### src/rtl/pc_pkg.sv
// pc_pkg: shared state encoding and default constants for the pc/branch stage
//   ST_RUN/ST_REDIRECT/ST_HALTED : FSM state encoding
//   PC_W_DEF, RESET_PC_DEF       : default pc width and reset address
package pc_pkg;
   localparam int PC_W_DEF = 16;
   localparam logic [15:0] RESET_PC_DEF = 16'h0000;
   localparam logic [1:0] ST_RUN = 2'd0;
   localparam logic [1:0] ST_REDIRECT = 2'd1;
   localparam logic [1:0] ST_HALTED = 2'd2;
   typedef enum logic [1:0] {
      RUN = ST_RUN,
      REDIRECT = ST_REDIRECT,
      HALTED = ST_HALTED
   } state_t;
endpackage

### src/rtl/return_stack.sv
// return_stack: LIFO of return addresses
//   clk, reset : clock, async active-high reset (clears count only)
//   push, pop  : write din on top / discard top
//   din, dout  : pushed value / current top of stack
//   full, empty: count == DEPTH / count == 0
module return_stack #(
   parameter int DEPTH = 4,
   parameter int W = 16
) (
   input  logic         clk,
   input  logic         reset,
   input  logic         push,
   input  logic         pop,
   input  logic [W-1:0] din,
   output logic [W-1:0] dout,
   output logic         full,
   output logic         empty
);
   localparam int AW = $clog2(DEPTH);
   logic [W-1:0] mem [DEPTH];
   logic [AW:0] count;
   logic [AW-1:0] top;
   assign top = AW'(count - 1'b1);
   assign dout = mem[top];
   assign full = count == (AW+1)'(DEPTH);
   assign empty = count == '0;
   always_ff @(posedge clk or posedge reset)
      if (reset) count <= '0;
      else if (push && !full) count <= count + 1'b1;
      else if (pop && !empty) count <= count - 1'b1;
   always_ff @(posedge clk)
      if (push && !full) mem[count[AW-1:0]] <= din;
endmodule

### src/rtl/pc_branch_unit.sv
// pc_branch_unit: program counter with branch/jump/call/return resolution
//   clk, reset         : clock, async active-high reset
//   step               : advance one instruction
//   branch, jump       : conditional branch and its compare result
//   uncond, call, ret  : unconditional jump, call (push pc+1), return (pop)
//   halt               : halt instruction
//   target             : redirect destination
//   pc                 : current instruction address
//   flush              : one-cycle redirect bubble
//   halted             : in HALTED state
//   stack_overflow/underflow : sticky return-stack error flags
module pc_branch_unit import pc_pkg::*; #(
   parameter int PC_W = PC_W_DEF,
   parameter int STACK_DEPTH = 4,
   parameter logic [PC_W-1:0] RESET_PC = PC_W'(RESET_PC_DEF)
) (
   input  logic            clk,
   input  logic            reset,
   input  logic            step,
   input  logic            branch,
   input  logic            jump,
   input  logic            uncond,
   input  logic            call,
   input  logic            ret,
   input  logic            halt,
   input  logic [PC_W-1:0] target,
   output logic [PC_W-1:0] pc,
   output logic            flush,
   output logic            halted,
   output logic            stack_overflow,
   output logic            stack_underflow
);
   state_t state, state_nxt;
   logic [PC_W-1:0] pc_nxt, pc_inc, top;
   logic push, pop, ovf_set, unf_set, full, empty;
   assign pc_inc = pc + 1'b1;
   return_stack #(.DEPTH(STACK_DEPTH), .W(PC_W)) u_stack (
      .clk(clk), .reset(reset), .push(push), .pop(pop),
      .din(pc_inc), .dout(top), .full(full), .empty(empty)
   );
   // one action per step, in fixed priority: halt, ret, call, uncond, taken branch, increment
   always_comb begin
      state_nxt = state;
      pc_nxt = pc;
      push = 1'b0;
      pop = 1'b0;
      ovf_set = 1'b0;
      unf_set = 1'b0;
      case (state)
         RUN:
            if (step) begin
               if (halt) state_nxt = HALTED;
               else if (ret) begin
                  pop = !empty;
                  unf_set = empty;
                  pc_nxt = empty ? pc : top;
                  state_nxt = empty ? HALTED : REDIRECT;
               end else if (call) begin
                  push = !full;
                  ovf_set = full;
                  pc_nxt = full ? pc : target;
                  state_nxt = full ? HALTED : REDIRECT;
               end else if (uncond || (branch && jump)) begin
                  pc_nxt = target;
                  state_nxt = REDIRECT;
               end else pc_nxt = pc_inc;
            end
         REDIRECT: state_nxt = RUN;
         HALTED: state_nxt = HALTED;
         default: state_nxt = RUN;
      endcase
   end
   always_ff @(posedge clk or posedge reset)
      if (reset) begin
         state <= RUN;
         pc <= RESET_PC;
         flush <= 1'b0;
         halted <= 1'b0;
         stack_overflow <= 1'b0;
         stack_underflow <= 1'b0;
      end else begin
         state <= state_nxt;
         pc <= pc_nxt;
         flush <= state_nxt == REDIRECT;
         halted <= state_nxt == HALTED;
         stack_overflow <= stack_overflow | ovf_set;
         stack_underflow <= stack_underflow | unf_set;
      end
endmodule

### config.mk
export PLATFORM = asap7
export DESIGN_NAME = pc_branch_unit
export DESIGN_NICKNAME = d
export VERILOG_FILES = /design/src/rtl/pc_pkg.sv /design/src/rtl/return_stack.sv /design/src/rtl/pc_branch_unit.sv
export SDC_FILE = /design/constraint.sdc
export NUM_CORES = 1
export LEC_CHECK = 0
export BUFFER_PORTS_ARGS = -buffer_cell BUFx2_ASAP7_75t_R
export CAP_MARGIN = 20
export CELL_PAD_IN_SITES_DETAIL_PLACEMENT = 0
export CELL_PAD_IN_SITES_GLOBAL_PLACEMENT = 1
export CORE_MARGIN = 1.2
export CORE_UTILIZATION = 48
export CORNER = WC
export CTS_CLUSTER_DIAMETER = 25
export DETAILED_ROUTE_END_ITERATION = 8
export PLACE_DENSITY_LB_ADDON = 0.1
export SYNTH_ARGS = -nofsm -noshare
export SYNTH_HDL_FRONTEND = slang
export SYNTH_SLANG_ARGS = --single-unit
### constraint.sdc
# times in ps, capacitances in fF
create_clock -name clk -period 588 [get_ports clk]
set_clock_uncertainty 20 [all_clocks]
set_input_delay 29.4 -clock clk [delete_from_list [all_inputs] [get_ports clk]]
set_output_delay 29.4 -clock clk [all_outputs]
set_load 2 [all_outputs]
### asap7_excerpts/config.mk
# Excerpt of asap7/config.mk
# The design's config.mk overrides what is set with ?=.
export DONT_USE_CELLS          = *x1p*_ASAP7* *xp*_ASAP7*
export DONT_USE_CELLS          += SDF* ICG*
export MIN_ROUTING_LAYER       ?= M2
export MIN_CLK_ROUTING_LAYER   ?= M4
export MAX_ROUTING_LAYER       ?= M7
### asap7_excerpts/tech.lef
# Excerpt of asap7/lef/asap7_tech_1x_201209.lef
LAYER M1
  TYPE ROUTING ;
  DIRECTION VERTICAL ;
  PITCH 0.036 ;
  WIDTH 0.018 ;
END M1
LAYER M2
  TYPE ROUTING ;
  DIRECTION HORIZONTAL ;
  WIDTH 0.018 ;
  PITCH 0.045 0.036 ;
END M2
LAYER M3
  TYPE ROUTING ;
  DIRECTION VERTICAL ;
  PITCH 0.036 ;
  WIDTH 0.018 ;
END M3
LAYER M4
  TYPE ROUTING ;
  DIRECTION HORIZONTAL ;
  PITCH 0.048 ;
  WIDTH 0.024 ;
END M4
LAYER M5
  TYPE ROUTING ;
  DIRECTION VERTICAL ;
  PITCH 0.048 ;
  WIDTH 0.024 ;
END M5
LAYER M6
  TYPE ROUTING ;
  DIRECTION HORIZONTAL ;
  PITCH 0.064 ;
  WIDTH 0.032 ;
END M6
LAYER M7
  TYPE ROUTING ;
  DIRECTION VERTICAL ;
  PITCH 0.064 ;
  WIDTH 0.032 ;
  TYPE ROUTING ;
  DIRECTION VERTICAL ;
END M7
# Excerpt of asap7/lef/asap7sc7p5t_28_R_1x_220121a.lef
SITE asap7sc7p5t
  CLASS CORE ;
  SIZE 0.054 BY 0.270 ;
END asap7sc7p5t
### asap7_excerpts/setRC.tcl
# Excerpt of asap7/setRC.tcl
# kohm/um and fF/um, for estimates until the routed wires are extracted.
set_layer_rc -layer M2 -resistance 4.62311E-02 -capacitance 1.84542E-01
set_layer_rc -layer M3 -resistance 3.63251E-02 -capacitance 1.53955E-01
set_layer_rc -layer M4 -resistance 2.03083E-02 -capacitance 1.89434E-01
set_layer_rc -layer M5 -resistance 1.93005E-02 -capacitance 1.71593E-01
set_layer_rc -layer M6 -resistance 1.18619E-02 -capacitance 1.76146E-01
set_layer_rc -layer M7 -resistance 1.25311E-02 -capacitance 1.47030E-01
set_wire_rc -signal -resistance 3.23151E-02 -capacitance 1.73323E-01
set_wire_rc -clock -resistance 5.13971E-02 -capacitance 1.44549E-01
### asap7_excerpts/cells.lib
/* An excerpt, not the whole library; the values are those that the flow read. Cells: for some kinds
   of gate, the type with the most total area after synthesis of run 1. Some cells of the worst
   setup path after synthesis of run 1 are included. Delay tables are given for some arcs of that
   path, cut to the rows and columns near its slews and loads. Of an arc's conditions, only those
   that set its delay on the path are kept. All files have the units and conditions of the first.
   Everything else is left out. */
/* asap7/lib/NLDM/asap7sc7p5t_AO_RVT_SS_nldm_211120.lib.gz */
library (asap7sc7p5t_AO_RVT_SS_nldm_211120) {
  delay_model : table_lookup;
  capacitive_load_unit (1,ff);
  leakage_power_unit : "1pW";
  time_unit : "1ps";
  voltage_unit : "1V";
  nom_temperature : 100;
  nom_voltage : 0.63;
  operating_conditions (PVT_0P63V_100C) {
    process : 1;
    temperature : 100;
    voltage : 0.63;
  }
  cell (AO21x1_ASAP7_75t_R) {
    area : 0.08748;
    leakage_power () {
      value : 1595.57;
    }
    pin (Y) {
      direction : output;
      function : "(A1 * A2) + (B)";
    }
    pin (A1) {
      direction : input;
      capacitance : 0.514506;
      rise_capacitance : 0.514506;
      fall_capacitance : 0.50706;
    }
    pin (A2) {
      direction : input;
      capacitance : 0.528252;
      rise_capacitance : 0.528014;
      fall_capacitance : 0.528252;
    }
    pin (B) {
      direction : input;
      capacitance : 0.529141;
      rise_capacitance : 0.525341;
      fall_capacitance : 0.529141;
    }
  }
}
/* asap7/lib/NLDM/asap7sc7p5t_INVBUF_RVT_SS_nldm_220122.lib.gz */
library (asap7sc7p5t_INVBUF_RVT_SS_nldm_211120) {
  lu_table_template (delay_template_7x7_x1) {
    variable_1 : input_net_transition;
    variable_2 : total_output_net_capacitance;
  }
  cell (BUFx2_ASAP7_75t_R) {
    area : 0.0729;
    pin (Y) {
      direction : output;
      function : "A";
      timing () {
        related_pin : "A";
        timing_sense : positive_unate;
        timing_type : combinational;
        cell_fall (delay_template_7x7_x1) {
          index_1 ("5, 10, 20, 40, 80");
          index_2 ("5.76, 11.52");
          values ( \
            "40.2369, 54.6986", \
            "41.8852, 56.3616", \
            "45.5072, 60.0092", \
            "52.5143, 66.8659", \
            "64.2226, 78.8034" \
          );
        }
      }
    }
    pin (A) {
      direction : input;
      capacitance : 0.5065;
      rise_capacitance : 0.5065;
      fall_capacitance : 0.506375;
    }
  }
}
/* asap7/lib/NLDM/asap7sc7p5t_OA_RVT_SS_nldm_211120.lib.gz */
library (asap7sc7p5t_OA_RVT_SS_nldm_211120) {
  lu_table_template (delay_template_7x7_x1) {
    variable_1 : input_net_transition;
    variable_2 : total_output_net_capacitance;
  }
  cell (OA21x2_ASAP7_75t_R) {
    area : 0.10206;
    leakage_power () {
      value : 2495.68;
    }
    pin (Y) {
      direction : output;
      function : "(A1 * B) + (A2 * B)";
      timing () {
        related_pin : "B";
        timing_sense : positive_unate;
        timing_type : combinational;
        when : "(A1 * !A2)";
        cell_rise (delay_template_7x7_x1) {
          index_1 ("10, 20, 40");
          index_2 ("1.44, 2.88, 5.76");
          values ( \
            "32.7354, 38.5181, 48.6489", \
            "35.238, 41.0318, 51.1656", \
            "40.1875, 45.9779, 56.11" \
          );
        }
      }
    }
    pin (A1) {
      direction : input;
      capacitance : 0.513005;
      rise_capacitance : 0.508331;
      fall_capacitance : 0.513005;
    }
    pin (A2) {
      direction : input;
      capacitance : 0.542924;
      rise_capacitance : 0.542924;
      fall_capacitance : 0.542145;
    }
    pin (B) {
      direction : input;
      capacitance : 0.531608;
      rise_capacitance : 0.531608;
      fall_capacitance : 0.525547;
    }
  }
}
/* asap7/lib/NLDM/asap7sc7p5t_SEQ_RVT_SS_nldm_220123.lib */
library (asap7sc7p5t_SEQ_RVT_SS_nldm_220123) {
  lu_table_template (delay_template_7x7) {
    variable_1 : input_net_transition;
    variable_2 : total_output_net_capacitance;
  }
  cell (DFFASRHQNx1_ASAP7_75t_R) {
    area : 0.37908;
    pin (QN) {
      direction : output;
      function : "IQN";
      timing () {
        related_pin : "CLK";
        timing_sense : non_unate;
        timing_type : rising_edge;
        cell_fall (delay_template_7x7) {
          index_1 ("5, 10, 20");
          index_2 ("1.44, 2.88");
          values ( \
            "89.6984, 103.894", \
            "91.5516, 105.75", \
            "95.2297, 109.433" \
          );
        }
      }
    }
    pin (CLK) {
      direction : input;
      capacitance : 0.433982;
      rise_capacitance : 0.433982;
      fall_capacitance : 0.433396;
    }
    pin (D) {
      direction : input;
      capacitance : 0.527811;
      rise_capacitance : 0.527811;
      fall_capacitance : 0.521693;
    }
    pin (RESETN) {
      direction : input;
      capacitance : 0.704025;
      rise_capacitance : 0.704025;
      fall_capacitance : 0.701066;
    }
    pin (SETN) {
      direction : input;
      capacitance : 1.02641;
      rise_capacitance : 1.02641;
      fall_capacitance : 1.0259;
    }
    ff (IQN,IQNN) {
      clear : "!SETN";
      clocked_on : "CLK";
      next_state : "!D";
      preset : "!RESETN";
    }
  }
  cell (DFFHQNx1_ASAP7_75t_R) {
    area : 0.2916;
    leakage_power () {
      value : 3148.24;
    }
    pin (QN) {
      direction : output;
      function : "IQN";
    }
    pin (CLK) {
      direction : input;
      capacitance : 0.446638;
      rise_capacitance : 0.446567;
      fall_capacitance : 0.446638;
    }
    pin (D) {
      direction : input;
      capacitance : 0.524726;
      rise_capacitance : 0.524726;
      fall_capacitance : 0.518657;
    }
    ff (IQN,IQNN) {
      clocked_on : "CLK";
      next_state : "!D";
    }
  }
}
/* asap7/lib/NLDM/asap7sc7p5t_SIMPLE_RVT_SS_nldm_211120.lib.gz */
library (asap7sc7p5t_SIMPLE_RVT_SS_nldm_211120) {
  lu_table_template (delay_template_7x7_x1) {
    variable_1 : input_net_transition;
    variable_2 : total_output_net_capacitance;
  }
  cell (NAND2x1_ASAP7_75t_R) {
    area : 0.08748;
    leakage_power () {
      value : 1019.9;
    }
    pin (Y) {
      direction : output;
      function : "(!A) + (!B)";
      timing () {
        related_pin : "B";
        timing_sense : negative_unate;
        timing_type : combinational;
        cell_rise (delay_template_7x7_x1) {
          index_1 ("40, 80");
          index_2 ("0.72, 1.44");
          values ( \
            "23.1055, 29.3877", \
            "30.7731, 39.3122" \
          );
        }
      }
    }
    pin (A) {
      direction : input;
      capacitance : 0.924899;
      rise_capacitance : 0.924899;
      fall_capacitance : 0.89242;
    }
    pin (B) {
      direction : input;
      capacitance : 0.924444;
      rise_capacitance : 0.924352;
      fall_capacitance : 0.924444;
    }
  }
  cell (OR3x1_ASAP7_75t_R) {
    area : 0.08748;
    pin (Y) {
      direction : output;
      function : "(A) + (B) + (C)";
      timing () {
        related_pin : "B";
        timing_sense : positive_unate;
        timing_type : combinational;
        cell_fall (delay_template_7x7_x1) {
          index_1 ("40, 80, 160");
          index_2 ("0.72, 1.44");
          values ( \
            "49.9718, 55.5064", \
            "57.4705, 63.2275", \
            "68.266, 74.3146" \
          );
        }
      }
    }
    pin (A) {
      direction : input;
      capacitance : 0.549179;
      rise_capacitance : 0.549179;
      fall_capacitance : 0.548439;
    }
    pin (B) {
      direction : input;
      capacitance : 0.510903;
      rise_capacitance : 0.504309;
      fall_capacitance : 0.510903;
    }
    pin (C) {
      direction : input;
      capacitance : 0.511424;
      rise_capacitance : 0.50249;
      fall_capacitance : 0.511424;
    }
  }
}
; ---- Cells and area after synthesis of run 1, for the excerpt's cell types
[synth_cell_usage]
columns = cell_type, count, total_area_um2
row1 = DFFHQNx1, 64, 18.662
row2 = DFFASRHQNx1, 23, 8.719
row3 = NAND2x1, 64, 5.599
row4 = AO21x1, 63, 5.511
row5 = OA21x2, 52, 5.307
row6 = BUFx2, 38, 2.770
row7 = OR3x1, 23, 2.012
row8 = types not in the excerpt (26), 208, 19.596
row9 = all cells, 535, 68.176

; ---- Cell delays on the worst setup path before layout of run 1
; OpenSTA, ideal clock, no wires.
[synth_launch]
path_kind = reg2reg
launch_clk_at_ps = 0.0
[synth_arcs]
columns = cell_type, arc, edge_in_out, input_transition_ps, load_fF, cell_delay_ps
row1 = DFFASRHQNx1, CLK to QN, rise to fall, 0.0, 2.43, 97.6
row2 = BUFx2, A to Y, fall to fall, 55.4, 6.74, 59.5
row3 = BUFx2, A to Y, fall to fall, 41.0, 7.52, 57.2
row4 = OR3x1, B to Y, fall to fall, 44.2, 0.51, 49.1
row5 = BUFx2, A to Y, fall to fall, 17.1, 8.44, 51.2
row6 = BUFx2, A to Y, fall to fall, 48.4, 6.88, 57.8
row7 = NAND2x1, B to Y, fall to rise, 41.4, 0.53, 21.7
row8 = OA21x2, B to Y, rise to rise, 25.4, 0.52, 32.9
[synth_capture]
t_arrival_ps = 427.0
required_ps = 539.5
setup_slack_ps = 112.5

==> results of run 1 <==
critical path: stages, from the launching register on:
cell         delay (ps)
DFFASRHQNx1         107
BUFx6f               85
AND3x1               61
AND2x2              122
NOR2x1               45
AO21x1               40
cell usage in the layout (no fill, tap or decap), types with 8 or more instances in the layout:
cell         Yosys  routed
AND4x1          13      13
INVx1           57      57
BUFx2           38      75
OR4x1            8       8
OA21x2          52      52
AO21x1          63      63
BUFx4            0       9
NAND2x1         64      64
DFFASRHQNx1     23      23
NOR2x1          21      21
OR3x1           23      23
AND2x2          15      15
AND3x1           8       8
OAI21x1          8       8
OA211x2         36      36
TIEHIx1          1      23
DFFHQNx1        64      64
area by class of cell:
class | instances | area share
multi-input combinational | 350 | 0.4605
sequential | 87 | 0.3583
timing repair buffer | 79 | 0.07955
tap | 86 | 0.03281
inverter | 57 | 0.03262
clock buffer | 14 | 0.02118
tie | 23 | 0.01316
clock inverter | 2 | 0.001908
metal layers:
metal / routed length (µm) / vias to the layer above
M7: 0 / -
M6: 0 / 0
M5: 36 / 0
M4: 122 / 32
M3: 682 / 266
M2: 678 / 2876
M1: - / 1947
logic make-up after synthesis:
kind of cell / synth area share
AO/OA/AOI/OAI: 0.2831
XOR/XNOR: 0.01903
buffers and inverters: 0.08148
flip-flops: 0.4016
other: 0.0006416
AND/OR/NAND/NOR: 0.2141
flip-flops by register name (all words and copies together) (netlist names):
name             count
pc                  16
state                1
halted               1
stack_underflow      1
u_stack.mem         64
u_stack.count        3
stack_overflow       1
power by group through the flow:
stage          registers (µW)  logic [µW]  clock network (µW)
5_1_grt                   121        13.2                90.6
3_5_place_dp              127        11.0                   0
2_1_floorplan             127        7.26                   0
3_3_place_gp              127        11.0                   0
4_1_cts                   122        12.5                86.1
6_report                  122        12.5                85.1
repair_timing:
item	in CTS	in global routing
endpoints found under the hold margin	35	0
setup endpoints to repair	0	0
hold buffers	17	0
path summary, 6_finish.rpt:
check | startpoint | end | slack, ps | cells after the start
setup reg to reg | u_stack.count[1]$_DFFE_PP0P_ | u_stack.mem[0][13]$_DFFE_PP_ | 84 | 5
hold reg to reg | u_stack.mem[3][8]$_DFFE_PP_ | u_stack.mem[3][8]$_DFFE_PP_ | 76 | 2
setup / recovery | u_stack.count[1]$_DFFE_PP0P_ | u_stack.mem[0][13]$_DFFE_PP_ | 84 | 5
hold / removal | halt | u_stack.count[1]$_DFFE_PP0P_ | 7 | 4
min in group asynchronous | reset | pc[14]$_DFFE_PP0P_ | 19 | 5
max in group asynchronous | reset | stack_underflow$_DFF_PP0_ | 475 | 5
through the flow:
stage                 util  cell area (µm²)  cells  setup slack, ps
global placement    0.5348            73.42    665            94.37
CTS                 0.5567            76.43    698            85.13
finish              0.5567            76.43    698            84.06
floorplan                -            69.14    557            112.5
detailed placement  0.5348            73.42    665            91.58
global route        0.5567            76.43    698            57.96
==> flow_metrics.py, run 1 <==
metrics = {
    "cells_and_area": {
        "fillers": 770,
        "multi_input_area_um2": 35.20,
        "area_growth_syn_to_layout_pct": 12.10,
        "layout-drive-gt1-share": 0.3513,
        "regArea_um2": 27.38,
        "antenna_cells": 0,
        "final_nets": 632,
    },
    "timing": {
        "finalCriticalPeriod_ps": 503.9,
        "report.final.setup_viol": 0,
        "max_freq_mhz": 1984,
        "hold_viol": 0,
        "timing.hold.ws_ps": 6.881,
        "tns_ps": 0,
        "rsz0062_at_grt": "no",
        "tightestPinTransition_ps": 230.9,
        "period_share": 0.8570,
        "slew_headroom": 0.2783,
        "maxSlewViolCount": 0,
    },
    "floorplanning": {
        "core_area_um2": 137.3,
        "start_util": 0.4965,
        "ios": 45,
        "fp.dieW_um": 14.32,
        "fp.dieArea_um2": 205.0,
        "num_rows": 43,
        "die_h_um": 14.32,
    },
    "placement": {
        "dp_hpwl_um": 1020,
        "gp_congestion": 0.5405,
        "port_buffers": 44,
    },
    "synth": {
        "synth.largest_area_cell": "DFFHQNx1",
        "synth_area_um2": 68.18,
        "synthCells": 535,
        "yosysWarnings": 1,
        "yosys_most_used_dff": "DFFHQNx1",
        "yosysSeqAreaShare": 0.4016,
        "ys_ff_latch": 87,
        "yosys-top-cells-count": "DFFHQNx1, NAND2x1, AO21x1, INVx1, OA21x2",
        "ys_async_sr_fraction": 0.2644,
        "synth_area_leaders": "DFFHQNx1, DFFASRHQNx1, NAND2x1",
        "yosysUniqueCellTypes": 33,
        "synth_top_cell_area_share": 0.2737,
        "syn_avg_cell_area_um2": 0.1274,
    },
    "grt": {
        "m3_usage": 0.1656,
        "grt_pass1_vias": 4466,
        "grt_util_m4": 0.02227,
        "grt_overflow": 0,
        "grt_max_degree": 75,
        "busiest_layer": "M2",
        "grt_usage": 0.09022,
        "grt_pass1_wl_um": 2362,
        "use_m2": 0.2274,
    },
    "setup_path": {
        "crit_fanout": 74,
        "endpoint_kind": "register",
        "required_ps": 658,
        "crit_arrival_ps": 574,
        "worstSetupPathType": "register to register",
        "startpoint_type": "register",
    },
    "power_and_ir_drop": {
        "combPwrFrac": 0.057,
        "finalPower_uw": 219.2,
        "power_density_nw_per_um2": 2869,
        "p_switching_uw": 51.49,
        "p_leak_uw": 1.015,
        "internal_power_uw": 166.7,
        "ir_worst_vdd_uv": 1586,
        "seq_power_share": 0.555,
        "p_clk_frac": 0.388,
        "switching_share": 0.2349,
    },
    "clock_network": {
        "cts_sinks": 87,
        "cts_max_level": 3,
        "cts_root_buffer": "BUFx4",
        "cts_buffers": 9,
        "tritoncts": "built",
        "clk_path_buf_depth": 2,
        "cts-resized-gates": 0,
        "postCtsSetupBuffers": 0,
        "clock_latency_ps": 94,
        "path_clk_slew_ps": 37,
    },
    "detailed_routing": {
        "drtPass1Iterations": 3,
        "via_count": 5121,
        "viasPerCell": 7.337,
        "drc": 0,
        "drt.antenna.violating_nets": 0,
        "routed_wire_length_per_instance_um": 2.178,
        "drt-initial-drc-count": 111,
        "wl_um": 1520,
    },
    "outcome": {
        "outcome": "complete, no violations",
    },
    "hold_path": {
        "hold_path.class": "input port to register",
    },
    "flow_run": {
        "cap_violations": 0,
    },
}
Power figures use the tool's default switching activity.
==> run 2: changes to the inputs <==
- PLACE_DENSITY_LB_ADDON: 0.1 -> 0.08
==> flow_metrics.py, run 2 (synthesized netlist as in run 1, its figures left out) <==
metrics = {
    "outcome": {
        "outcome": "complete, no violations",
    },
    "power_and_ir_drop": {
        "ir_worst_vdd_uv": 1156,
        "p_leak_uw": 1.017,
        "power_density_nw_per_um2": 2873,
    },
    "hold_path": {
        "hold_path.class": "input port to register",
        "holdPathStages": 4,
    },
    "setup_path": {
        "worstSetupPathType": "register to register",
        "required_ps": 657,
        "rr_worst_depth": 5,
        "endpoint": "u_stack.mem[0][0]$_DFFE_PP_",
        "reg2reg_slack_ps": 73,
        "cpMaxStageDelayCell": "AND2x2",
        "worstReg2RegEnd": "u_stack.mem[0][0]$_DFFE_PP_",
        "crit_family": "simple AND/OR/NAND/NOR gates",
        "path_depth": 5,
        "crit_fanout": 74,
        "startpoint_type": "register",
        "path_cells": "BUFx5 > AND3x1 > AND2x2 > NOR2x1 > AO21x1",
        "endpoint_kind": "register",
        "crit_arrival_ps": 584,
        "rr_startpoint": "u_stack.count[1]$_DFFE_PP0P_",
        "critPathBufInv": 1,
        "slowest_delay_ps": 118,
        "startpoint": "u_stack.count[1]$_DFFE_PP0P_",
    },
    "clock_network": {
        "cts_sinks": 87,
        "clock_latency_ps": 95,
        "tritoncts": "built",
        "cts_buffers": 9,
        "cts_max_level": 3,
        "path_clk_slew_ps": 39,
        "clk_path_buf_depth": 2,
        "cts_root_buffer": "BUFx4",
    },
    "detailed_routing": {
        "via_count": 5033,
        "wl_m4_um": 141,
        "wl_um": 1491,
        "viasPerCell": 7.200,
        "wl_m2_um": 643,
        "drt-initial-drc-count": 224,
        "drt.antenna.violating_nets": 0,
        "drc": 0,
        "wl_m3_um": 668,
        "routed_wire_length_per_instance_um": 2.133,
        "drtPass1Iterations": 3,
    },
    "timing": {
        "rsz0062_at_grt": "no",
        "finalCriticalPeriod_ps": 514.7,
        "tns_ps": 0,
        "timing.hold.ws_ps": 7.456,
        "tightestPinTransition_ps": 218.5,
        "hold_viol": 0,
        "slew_headroom": 0.3173,
        "period_share": 0.8753,
        "maxSlewViolCount": 0,
        "max_freq_mhz": 1943,
        "report.final.setup_viol": 0,
    },
    "floorplanning": {
        "num_rows": 43,
        "fp.dieArea_um2": 205.0,
        "start_util": 0.4965,
        "core_area_um2": 137.3,
        "die_h_um": 14.32,
        "ios": 45,
        "fp.dieW_um": 14.32,
    },
    "cells_and_area": {
        "largest_register_ff_count": 64,
        "layout-drive-gt1-share": 0.3524,
        "area_growth_syn_to_layout_pct": 12.23,
        "final_nets": 633,
        "final_common_cell": "BUFx2",
        "antenna_cells": 0,
        "layout_common_cells": "BUFx2, NAND2x1, DFFHQNx1",
    },
    "grt": {
        "grt_pass1_vias": 4558,
        "grt_overflow": 0,
        "grt_usage": 0.08930,
        "grt_max_degree": 75,
        "grt_pass1_wl_um": 2364,
    },
    "placement": {
        "port_buffers": 44,
        "dp_hpwl_um": 1033,
        "gp_congestion": 0.5470,
    },
    "flow_run": {
        "cap_violations": 0,
    },
}
-- run 2: cell count changes in the layout (fill, tap and decap cells not counted), sizes merged --
cell,delta
BUF,+1
-- run 2: worst min-delay path by stage --
stage               start                            to
floorplan            step              halted$_DFF_PP0_
global placement     step              halted$_DFF_PP0_
detailed placement   step              halted$_DFF_PP0_
CTS                  halt  u_stack.count[1]$_DFFE_PP0P_
global route         halt  u_stack.count[1]$_DFFE_PP0P_
finish               halt  u_stack.count[1]$_DFFE_PP0P_
-- run 2: what timing repair did --
item	in CTS	in global routing
endpoints found under the hold margin	35	0
hold buffers	17	0
resized for setup	0	0
setup buffers	0	0
-- run 2: cell type report --
class,instances,area [µm²]
Tie cell,23,1.006
Clock buffer,14,1.618
Clock inverter,2,0.1458
Tap cell,86,2.508
Timing Repair Buffer,80,6.167
Inverter,57,2.493
Multi-Input combinational cell,350,35.20
Sequential cell,87,27.38
Fill cell,742,60.78
-- run 2: where the power goes --
part	internal (µW)	leakage, µW	switching, µW
registers	121	0.247	0
logic	5.67	0.739	6.09
clock network	39.9	0.0299	45.9
total	167	1.02	52.0
-- run 2: metrics by stage --
| step | total power (µW) | cells | setup slack, ps | cell area (µm²) | utilization |
|---|---|---|---|---|---|
| after floorplan | 133.8 | 557 | 112.5 | 69.14 | - |
| after global placement | 137.5 | 666 | 81.18 | 73.51 | 0.5354 |
| after detailed placement | 137.4 | 666 | 77.30 | 73.51 | 0.5354 |
| after CTS | 220.5 | 699 | 71.54 | 76.52 | 0.5573 |
| after global routing | 225.1 | 699 | 46.33 | 76.52 | 0.5573 |
| final | 219.9 | 699 | 73.34 | 76.52 | 0.5573 |
-- run 2: routing by layer --
layer,share of wire,vias to the layer above,GRT usage
M1,-,1949,-
M2,0.43,2782,0.2226
M3,0.45,269,0.1653
M4,0.095,33,0.02342
M5,0.025,0,0.02483
M6,0,0,0
M7,0,-,0
-- run 2: worst reg2reg max path, stage by stage (launching register included) --
cell and delay, ps:
DFFASRHQNx1 104, BUFx5 108, AND3x1 68, AND2x2 118
NOR2x1 51, AO21x1 40
==> run 3: changes to the inputs <==
- ABC_AREA: default -> 1
==> flow_metrics.py, run 3 <==
metrics = {
    "outcome": {
        "outcome": "complete, no violations",
    },
    "power_and_ir_drop": {
        "ir_worst_vdd_uv": 2059,
        "p_switching_uw": 279.2,
        "switching_share": 0.4112,
        "power_density_nw_per_um2": 8469,
        "p_clk_frac": 0.128,
        "seq_power_share": 0.405,
        "p_leak_uw": 0.8357,
        "internal_power_uw": 399.0,
        "combPwrFrac": 0.467,
    },
    "synth": {
        "yosysUniqueCellTypes": 30,
        "synth_area_leaders": "DFFHQNx1, DFFASRHQNx1, NOR2x1",
        "yosys-top-cells-count": "NOR2x1, DFFHQNx1, AO21x1, INVx1, NAND2x1",
        "syn_avg_cell_area_um2": 0.1321,
        "synth_area_um2": 69.88,
        "synth_top_cell_area_share": 0.2671,
        "synthCells": 529,
        "ys_ff_latch": 87,
        "yosysMostFrequentCell": "NOR2x1",
        "ys_async_sr_fraction": 0.2644,
        "yosysWarnings": 1,
        "synth.largest_area_cell": "DFFHQNx1",
        "yosys_most_used_dff": "DFFHQNx1",
        "yosysSeqAreaShare": 0.3918,
    },
    "clock_network": {
        "cts_max_level": 3,
        "cts_buffers": 9,
        "tritoncts": "built",
        "path_clk_slew_ps": 44,
        "cts_sinks": 87,
        "clk_path_buf_depth": 2,
        "clock_latency_ps": 98,
        "cts_root_buffer": "BUFx4",
        "postCtsSetupBuffers": 0,
        "cts-resized-gates": 0,
    },
    "timing": {
        "rsz0062_at_grt": "no",
        "finalCriticalPeriod_ps": 476.9,
        "max_freq_mhz": 2097,
        "hold_viol": 0,
        "slew_headroom": 0.3557,
        "fin_ws_ps": 111.1,
        "tightestPinTransition_ps": 206.2,
        "tns_ps": 0,
        "period_share": 0.8110,
        "maxSlewViolCount": 0,
        "report.final.setup_viol": 0,
        "timing.hold.ws_ps": 1.094,
    },
    "floorplanning": {
        "die_h_um": 14.47,
        "fp.dieArea_um2": 209.2,
        "core_area_um2": 142.4,
        "ios": 45,
        "fp.dieW_um": 14.47,
        "start_util": 0.4907,
        "num_rows": 44,
    },
    "hold_path": {
        "holdPathStages": 5,
        "hold_path_end": "pc[12]$_DFFE_PP0P_",
        "min_from": "target[12]",
        "hold_path.class": "input port to register",
    },
    "setup_path": {
        "rr_worst_depth": 7,
        "crit_arrival_ps": 548,
        "crit_fanout": 9,
        "reg2reg_slack_ps": 111,
        "rr_startpoint": "u_stack.count[0]$_DFFE_PP0P_",
        "worstSetupPathType": "register to register",
        "startpoint_type": "register",
        "endpoint_kind": "register",
        "required_ps": 659,
        "worstReg2RegEnd": "pc[1]$_DFFE_PP0P_",
    },
    "cells_and_area": {
        "area_growth_syn_to_layout_pct": 14.75,
        "final_area_um2": 80.19,
        "antenna_cells": 0,
        "fin_util": 0.5631,
        "final_common_cell": "BUFx2",
        "largest_register_ff_count": 64,
        "final_nets": 655,
        "layout-drive-gt1-share": 0.2882,
        "layout_common_cells": "BUFx2, NOR2x1, DFFHQNx1",
        "fillers": 790,
    },
    "detailed_routing": {
        "via_count": 4801,
        "wl_m4_um": 82,
        "drtPass1Iterations": 3,
        "routed_wire_length_per_instance_um": 2.003,
        "drt.antenna.violating_nets": 0,
        "drc": 0,
        "wl_m2_um": 600,
        "drt-initial-drc-count": 110,
        "viasPerCell": 6.640,
        "wl_um": 1448,
        "wl_m3_um": 735,
    },
    "grt": {
        "busiest_layer": "M2",
        "grt_pass1_vias": 4622,
        "grt_max_degree": 29,
        "use_m2": 0.2009,
        "m3_usage": 0.1808,
        "grt_pass1_wl_um": 2340,
        "grt_usage": 0.08754,
        "grt_util_m4": 0.02086,
        "grt_overflow": 0,
    },
    "placement": {
        "port_buffers": 44,
        "dpl_worst_slack_ps": 90.93,
        "dpl_cell_area_um2": 75.15,
        "gp_congestion": 0.5797,
        "dp_hpwl_um": 1068,
    },
    "flow_run": {
        "cap_violations": 0,
    },
}
-- run 3: final cells by class --
| class | instances | area, µm² | share of cell area |
|---|---|---|---|
| inverter | 60 | 2.799 | 0.03491 |
| tie | 23 | 1.006 | 0.01255 |
| sequential | 87 | 27.38 | 0.3415 |
| clock buffer | 11 | 1.196 | 0.01491 |
| tap | 88 | 2.566 | 0.03200 |
| clock inverter | 5 | 1.152 | 0.01436 |
| multi-input combinational | 360 | 37.53 | 0.4680 |
| timing repair buffer | 89 | 6.561 | 0.08182 |
-- run 3: how the worst max path moves through the flow --
stage | cells after the start | end | startpoint
after floorplan | 7 | pc[4]$_DFFE_PP0P_ | u_stack.count[1]$_DFFE_PP0P_
after global placement | 7 | pc[1]$_DFFE_PP0P_ | ret
after detailed placement | 7 | pc[1]$_DFFE_PP0P_ | ret
after CTS | 7 | pc[12]$_DFFE_PP0P_ | u_stack.count[0]$_DFFE_PP0P_
after global routing | 7 | pc[12]$_DFFE_PP0P_ | u_stack.count[0]$_DFFE_PP0P_
final | 7 | pc[1]$_DFFE_PP0P_ | u_stack.count[0]$_DFFE_PP0P_
-- run 3: metal layers --
layer / share of wire / up-vias
M1: - / 1915
M2: 0.41 / 2658
M3: 0.51 / 195
M4: 0.057 / 33
M5: 0.021 / 0
M6: 0 / 0
M7: 0 / -
-- run 3: power by group through the flow --
stage | combinational [µW] | sequential, µW | clock, µW
detailed placement | 315 | 281 | 0
finish | 317 | 275 | 86.6
global placement | 314 | 281 | 0
CTS | 319 | 275 | 87.4
global route | 337 | 279 | 91.4
floorplan | 269 | 273 | 0
-- run 3: stage by stage --
step | total power (µW) | std cells
final | 679.1 | 723
after global routing | 707.5 | 723
after CTS | 681.9 | 723
after detailed placement | 595.9 | 670
after global placement | 594.6 | 670
after floorplan | 541.4 | 551
-- run 3: repair_timing --
item | 4_1_cts | 5_1_grt
hold buffers | 37 | 0
hold endpoints to repair | 27 | 0
setup endpoints to repair | 0 | 0
-- run 3: logic make-up after synthesis --
group | Yosys count | synth area share
compound gates | 181 | 0.2854
buf+inv | 81 | 0.07052
other cells | 1 | 0.0006259
simple gates | 169 | 0.2287
flops | 87 | 0.3918
xor+xnor | 10 | 0.02295
-- run 3: critical path, cell delays in order, from the launching register on --
cell	delay (ps)
DFFASRHQNx1	136
INVx1	41
NAND2x1	67
BUFx2	83
OAI22x1	35
OAI21x1	32
OAI21x1	21
AO21x1	32
